## src/rtl/snake_frame_builder.sv

```systemverilog
// Snake-game frame rasteriser: snapshots food and body positions on start, draws
// them one point per cycle into a back buffer, then swaps it onto the LED frame.
module snake_frame_builder #(
  parameter  int GRID_W  = 16,
  parameter  int GRID_H  = 16,
  parameter  int COORD_W = 4,
  parameter  int MAX_LEN = 10,
  localparam int LEN_W   = $clog2(MAX_LEN + 1)
) (
  input  logic                           i_clk,
  input  logic                           i_rst,
  input  logic                           i_start,
  input  logic [2*COORD_W-1:0]           i_food,
  input  logic [LEN_W-1:0]               i_snake_len,
  input  logic [MAX_LEN*2*COORD_W-1:0]   i_snake_pos,
  output logic                           o_busy,
  output logic                           o_done,
  output logic [GRID_W*GRID_H-1:0]       o_frame,
  output logic                           o_hit_self,
  output logic                           o_ate_food,
  output logic                           o_oob
);
  localparam int PW   = 2 * COORD_W;
  localparam int NPIX = GRID_W * GRID_H;
  localparam int AW   = $clog2(NPIX);

  typedef enum logic [1:0] {S_IDLE, S_CLEAR, S_DRAW, S_SWAP} state_t;

  state_t                      r_state, w_next;
  logic [PW-1:0]               r_food;
  logic [MAX_LEN-1:0][PW-1:0]  r_seg;
  logic [LEN_W-1:0]            r_len, r_idx;
  logic [NPIX-1:0]             r_back;
  logic                        r_hit, r_ate, r_oob;

  logic [PW-1:0]               w_pt;
  logic [COORD_W-1:0]          w_x, w_y;
  logic                        w_inrange;
  logic [AW-1:0]               w_addr;
  logic [LEN_W-1:0]            w_len_clamp;

  assign o_busy      = (r_state != S_IDLE);
  assign w_len_clamp = (i_snake_len > LEN_W'(MAX_LEN)) ? LEN_W'(MAX_LEN) : i_snake_len;

  // idx 0 is the food, idx k is segment k-1
  always_comb begin
    w_pt = r_food;
    for (int k = 0; k < MAX_LEN; k++)
      if (r_idx == LEN_W'(k + 1)) w_pt = r_seg[k];
  end

  assign w_x       = w_pt[COORD_W-1:0];
  assign w_y       = w_pt[PW-1:COORD_W];
  assign w_inrange = ({1'b0, w_x} < (COORD_W+1)'(GRID_W)) &&
                     ({1'b0, w_y} < (COORD_W+1)'(GRID_H));
  assign w_addr    = AW'(int'(w_y) * GRID_W + int'(w_x));

  always_ff @(posedge i_clk) begin
    if (i_rst) r_state <= S_IDLE;
    else       r_state <= w_next;
  end

  always_comb begin
    w_next = r_state;
    case (r_state)
      S_IDLE:  if (i_start) w_next = S_CLEAR;
      S_CLEAR: w_next = S_DRAW;
      S_DRAW:  if (r_idx == r_len) w_next = S_SWAP;
      S_SWAP:  w_next = S_IDLE;
      default: w_next = S_IDLE;
    endcase
  end

  always_ff @(posedge i_clk) begin
    if (i_rst) begin
      r_food     <= '0;
      r_seg      <= '0;
      r_len      <= '0;
      r_idx      <= '0;
      r_back     <= '0;
      r_hit      <= 1'b0;
      r_ate      <= 1'b0;
      r_oob      <= 1'b0;
      o_done     <= 1'b0;
      o_frame    <= '0;
      o_hit_self <= 1'b0;
      o_ate_food <= 1'b0;
      o_oob      <= 1'b0;
    end else begin
      o_done <= 1'b0;
      case (r_state)
        S_IDLE: if (i_start) begin
          r_food <= i_food;
          r_seg  <= i_snake_pos;
          r_len  <= w_len_clamp;
        end
        S_CLEAR: begin
          r_back <= '0;
          r_idx  <= '0;
          r_hit  <= 1'b0;
          r_ate  <= 1'b0;
          r_oob  <= 1'b0;
        end
        S_DRAW: begin
          if (w_inrange) r_back[w_addr] <= 1'b1;
          else           r_oob <= 1'b1;
          if (r_idx == '0 && r_len != '0 && r_food == r_seg[0]) r_ate <= 1'b1;
          if (r_idx >= LEN_W'(2) && w_pt == r_seg[0])           r_hit <= 1'b1;
          if (r_idx != r_len) r_idx <= r_idx + 1'b1;
        end
        S_SWAP: begin
          o_frame    <= r_back;
          o_hit_self <= r_hit;
          o_ate_food <= r_ate;
          o_oob      <= r_oob;
          o_done     <= 1'b1;
        end
        default: ;
      endcase
    end
  end
endmodule

```

## config.mk

```make
export PLATFORM = ihp-sg13g2
export DESIGN_NAME = snake_frame_builder
export DESIGN_NICKNAME = d
export VERILOG_FILES = /design/src/rtl/snake_frame_builder.sv
export SDC_FILE = /design/constraint.sdc
export NUM_CORES = 1
export LEC_CHECK = 0
export BUFFER_PORTS_ARGS = -buffer_cell sg13g2_buf_2
export CAP_MARGIN = 15
export CORE_MARGIN = 20
export CORE_UTILIZATION = 50
export CTS_CLUSTER_SIZE = 5
export DETAILED_ROUTE_END_ITERATION = 10
export GPL_TIMING_DRIVEN = 0
export PLACE_DENSITY = 0.78
export SLEW_MARGIN = 10
export SYNTH_ARGS = -nofsm -noshare
export SYNTH_HDL_FRONTEND = slang
export SYNTH_SLANG_ARGS = --single-unit
```

## constraint.sdc

```tcl
create_clock -name i_clk -period 3.3 [get_ports i_clk]
set_input_delay 0.66 -clock i_clk [delete_from_list [all_inputs] [get_ports i_clk]]
set_output_delay 0.66 -clock i_clk [all_outputs]
set_load 0.01 [all_outputs]
```

==> results.cfg, run 1 <==
[synthesis]
muxShareOfSynthArea_pct = 0.313
synth_top_area_cell = dfrbpq_1
avgSynthCellArea_sq_um = 19.0
syn_inst = 2478
yosys_register_bits = 615
synth-simple-area-share_pct = 10.8
yosysUniqueCellTypes = 39
synth_comb_area_leader = compound AO/OA/AOI/OAI gates
netlist_area_sq_um = 47000
yosys-top-cells-area = dfrbpq_1, nand2_1, a22oi_1, o21ai_1, inv_1
yosysSeqAreaShare_pct = 64.2
synth_top_area_share_pct = 64.2
synth_compound_area_share_pct = 14.6
synth_xor_area_share_pct = 0.556
ys_warn_count = 1

[floorplanning]
die-area_sq_um = 120000
placementRows = 80
initial_core_util_pct = 50.7
io_pins = 356
core_sq_um = 92600
die_w_microns = 346
taps = 0
die_height_microns = 346

[layout]
drive_gt1_share_pct = 17.4
n_antenna_cell = 0
mostFrequentLayoutCells = dfrbpq_1, tiehi, nand2_1
design_area_sq_um = 63900
nets = 3883
synthToLayoutAreaGrowth_pct = 36.0

[clock_network]
cts_resized = 0
htreeDepth = 5
ctsRootBufferMaster = buf_16
clockBufferDepth = 4
cts_setup_buffers = 0
cts_tree = built
clkSinkCount = 615
clock_latency_ps = 400
cts.clk_slew.worst_paths_ps = 20
hold_buffers = 0
cts_buffers = 172

[drt]
dr_wl_metal4_microns = 6790
routed_wirelength_microns = 119000
vias = 21500
wl_metal3_microns = 50500
wl_per_cell_microns = 31.3
vias_per_cell = 5.68
drt-initial-drc-count = 1462
ant_nets = 0
metal2_length_microns = 61500
drc_errors = 0
first_pass_iters = 5

[timing]
relSlewSlack_pct = 82.6
finClkSkew_ps = 20.6
setup_tns_ps = 0
worst_slew_pin_slew_ps = 436
fmax_ghz = 0.319
setup_viol = 0
rsz0062_at_grt = no
finalWorstPathRequiredPeriod_ps = 3130
fin_crit_sh_pct = 94.9
whs_ps = 281
hold_violations = 0
slew_viol_final = 0
drv_fanout = 1

[place]
port_buffers = 354
placed_area_sq_um = 55800
dpl.hpwl_microns = 87300
gp_congestion = 0.563

[global_route]
grt_max_degree = 17
first_global_vias = 21700
grt_remaining_overflow = 0
antenna_found_initial = 0
gr-usage-all-layers_pct = 12.6
grt_pass1_wl_microns = 173000

[status]
status = finished with violations
violations = max-fanout violations

[critical_path]
cpMostUsedCell = buf_1
cpPeakStageDelay_ps = 230
crit_chain = buf_8 > buf_16 > buf_1 > buf_8 > buf_1 > buf_8 > buf_1 > nand2_1 > o21ai_1 > a22oi_1 > a22oi_1 > nor2b_1 > buf_4 > buf_2 > nand3b_1 > buf_2 > buf_4 > buf_1 > o21ai_1
cp.depth = 19
crit_path_max_fanout = 8
crit_buf_inv = 12
path_class = reg2reg
crit_slowest_cell = a22oi_1
start_kind = register
crit_family = buffers and inverters
crit_path_end_kind = register
reg2reg_depth = 19
crit_arrival_ps = 3390
reg2reg_slack_ps = 170
critical_path_required_ps = 3560

[flow_run]
maxCapViolCount = 0

[power_and_ir_drop]
finalPower_uw = 21700
power.density_nw_per_um2 = 340
ir_drop_uv = 10700
total_leakage_power_uw = 2.34

[worst_hold_path]
worstHoldPathType = reg2reg
whs_path_depth = 2
kinds of logic (layout without fill, tap and decap cells):
group,Yosys count,in the layout
AND/OR/NAND/NOR,636,636
AO/OA/AOI/OAI,690,690
buffers and inverters,510,1209
other,2,616
flip-flops,615,615
multiplexers,7,7
XOR/XNOR,18,18
area by class of cell:
type                    instances  area [sq um]
plain buffers                 238          3020
fillers                      3950         28700
multi-input cells            1351         12300
clock buffers                 177          8030
tie cells                     616          4470
repair buffers                522          4430
inverters                     272          1480
flip-flops and latches        615         30100
synthesized netlist by cell type:
cell type	count
tielo	1
inv_1	271
or4_1	1
inv_2	1
buf_8	39
xnor2_1	5
o21ai_1	284
nand2b_2	1
a22oi_1	272
mux2_1	6
nor2b_2	4
nor3_2	2
nor4_1	9
buf_16	8
tiehi	1
nand3_1	14
mux4_1	1
or2_1	9
nand2_1	467
nand4_1	9
or3_1	3
and2_1	13
a21o_1	9
a21oi_1	114
dfrbpq_1	615
nor3_1	11
xor2_1	13
buf_1	132
nor2_1	28
nand2_2	8
nor2b_1	13
nand3b_1	16
nand2b_1	20
nor4_2	2
and3_1	2
buf_2	15
buf_4	44
a221oi_1	11
nor2_2	4
routing by layer:
layer	vias to the layer above	share of wire [%]	GRT usage (%)
Metal3	815	42	19.1
Metal2	9920	52	32.1
Metal4	9	5.7	0.585
Metal5	-	0.038	0
Metal1	10800	-	-
final timing paths:
path,to,from
worst min-delay path,r_back[43],r_back[43]
worst max register to register,r_back[120],r_idx[1]
worst min register to register,r_back[43],r_back[43]
worst max-delay path,r_back[120],r_idx[1]
state kept, by name, summed over array words and instances (netlist names):
name and flops:
r_ate 1, r_seg 80, o_ate_food 1, o_hit_self 1, r_idx 4, r_len 4, r_hit 1, o_frame 256
o_done 1, r_state 2, r_food 8, r_back 256
power breakdown:
group	internal (uW)	switching, uW	total (uW)
Clock	7780	2910	10700
Combinational	235	503	738
Sequential	10200	37.5	10300
metrics by stage:
step | setup slack, ps | instances | util (%)
CTS | 43.7 | 3790 | 69.0
floorplan | 1730 | 3092 | -
global route | 36.1 | 3791 | 69.0
finish | 168 | 3791 | 69.0
detailed placement | 96.8 | 3613 | 60.3
global placement | 983 | 3446 | 59.0
worst register-to-register path: cells and delay by family (launching register included):
| family | cells | stage delay [ps] |
|---|---|---|
| compound gates | 4 | 580 |
| buf+inv | 12 | 1770 |
| flops | 1 | 180 |
| simple gates | 3 | 460 |
(Power assumes the default switching activity.)
==> run 2: changes to the inputs <==
- CAP_MARGIN: 15 -> not set
- GPL_TIMING_DRIVEN: 0 -> not set
- REMOVE_ABC_BUFFERS: not set -> 1
==> run 2 against run 1 <==
Net effect: the run still ends with max-fanout violations unresolved; highest routed layer unchanged; sequential cell count did not move; first-iteration DRC count fell by 13%; non-clock buffer count fell by 135; register-to-register slack improved by 510 ps; clock power barely moved; sequential power barely moved; combinational power fell by 16%; largest power group unchanged; largest cell class unchanged.
==> results.cfg, run 2 (synthesis results as in run 1) <==
[status]
status = finished with violations
violations = max-fanout violations

[drt]
routed_wirelength_microns = 109000
drt-initial-drc-count = 1276
wl_per_cell_microns = 29.9
drc_errors = 0
vias_per_cell = 5.68
ant_nets = 0
vias = 20800
first_pass_iters = 5

[timing]
relSlewSlack_pct = 63.5
fin_crit_sh_pct = 79.6
drv_fanout = 1
hold_violations = 0
fmax_ghz = 0.381
finalWorstPathRequiredPeriod_ps = 2630
fin_ws_ps = 675
finClkSkew_ps = 13.5
setup_viol = 0
worst_slew_pin_slew_ps = 916
slew_viol_final = 0
rsz0062_at_grt = no

[clock_network]
cts_buffers = 172
cts_tree = built
cts_setup_buffers = 0
cts.clk_slew.worst_paths_ps = 20
clock_latency_ps = 390
clockBufferDepth = 4
hold_buffers = 0
htreeDepth = 5
cts_resized = 0
ctsRootBufferMaster = buf_16
clkSinkCount = 615

[floorplanning]
initial_core_util_pct = 50.7
placementRows = 80
die-area_sq_um = 120000
io_pins = 356
core_sq_um = 92600
die_height_microns = 346
die_w_microns = 346
taps = 0

[global_route]
gr-usage-all-layers_pct = 11.6
first_global_vias = 20700
grt_remaining_overflow = 0
grt_max_degree = 17
antenna_found_initial = 0
grt_pass1_wl_microns = 161000

[layout]
mostFrequentLayoutCells = dfrbpq_1, tiehi, nand2_1
design_area_sq_um = 61700
nets = 3748
synthToLayoutAreaGrowth_pct = 31.3
ff_latch_area_sq_um = 30100
final.fill_count = 4010
top_regs = o_frame x256, r_back x256, r_seg x80
n_antenna_cell = 0
drive_gt1_share_pct = 15.5
multi_input_area_sq_um = 12300

[place]
port_buffers = 354
gp_congestion = 0.596
placed_area_sq_um = 53600
dpl.hpwl_microns = 79900
post-place-ws_ps = 648

[critical_path]
crit_path_max_fanout = 8
crit_path_end_kind = register
critical_path_required_ps = 3540
start_kind = register
crit_arrival_ps = 2870
path_class = reg2reg
reg2reg_slack_ps = 670

[power_and_ir_drop]
power.density_nw_per_um2 = 350
ir_drop_uv = 8330
total_leakage_power_uw = 2.45

[worst_hold_path]
worstHoldPathType = reg2reg

[flow_run]
maxCapViolCount = 0
[run 2: per-stage QoR]
step	util (%)	total power [uW]	hold slack, ps	setup TNS, ps	cells
floorplan	-	10700	263	-1448560	2854
CTS	66.6	21600	282	0	3656
global placement	57.9	10900	273	0	3479
global route	66.6	22000	273	0	3656
detailed placement	57.9	10900	277	0	3479
finish	66.6	21600	285	0	3656
[run 2: final timing paths]
kind / start / end / cells past startpoint
hold reg to reg: r_back[217] / r_back[217] / 2
hold / removal: r_back[217] / r_back[217] / 2
setup / recovery: r_idx[3] / r_back[90] / 13
setup reg to reg: r_idx[3] / r_back[90] / 13
[run 2: area by class of cell]
class                           count  share of cell area (%)
Multi-Input combinational cell   1351                    20.0
Clock buffer                      177                    13.0
Inverter                          272                    2.40
Timing Repair Buffer              625                    8.50
Sequential cell                   615                    48.8
Tie cell                          616                    7.25
[run 2: power by group]
part,switching (uW),internal [uW]
combinational,445,174
sequential,53.8,10200
clock,2900,7780
[run 2: metal layers]
metal	wire length, microns	global-route usage, %	up-vias
Metal2	56600	28.5	9610
Metal3	48100	18.4	628
Metal1	-	-	10500
Metal5	68	0	-
Metal4	4610	0.336	12
[run 2: worst max-delay path, stage by stage (launching register included)]
cell,delay [ps]
dfrbpq_1,230
buf_1,140
buf_1,220
nor2b_2,110
buf_1,180
nand3_1,80
o21ai_1,60
a221oi_1,270
a21oi_1,170
nor3_2,220
nand2_1,320
buf_1,180
buf_1,180
o21ai_1,130
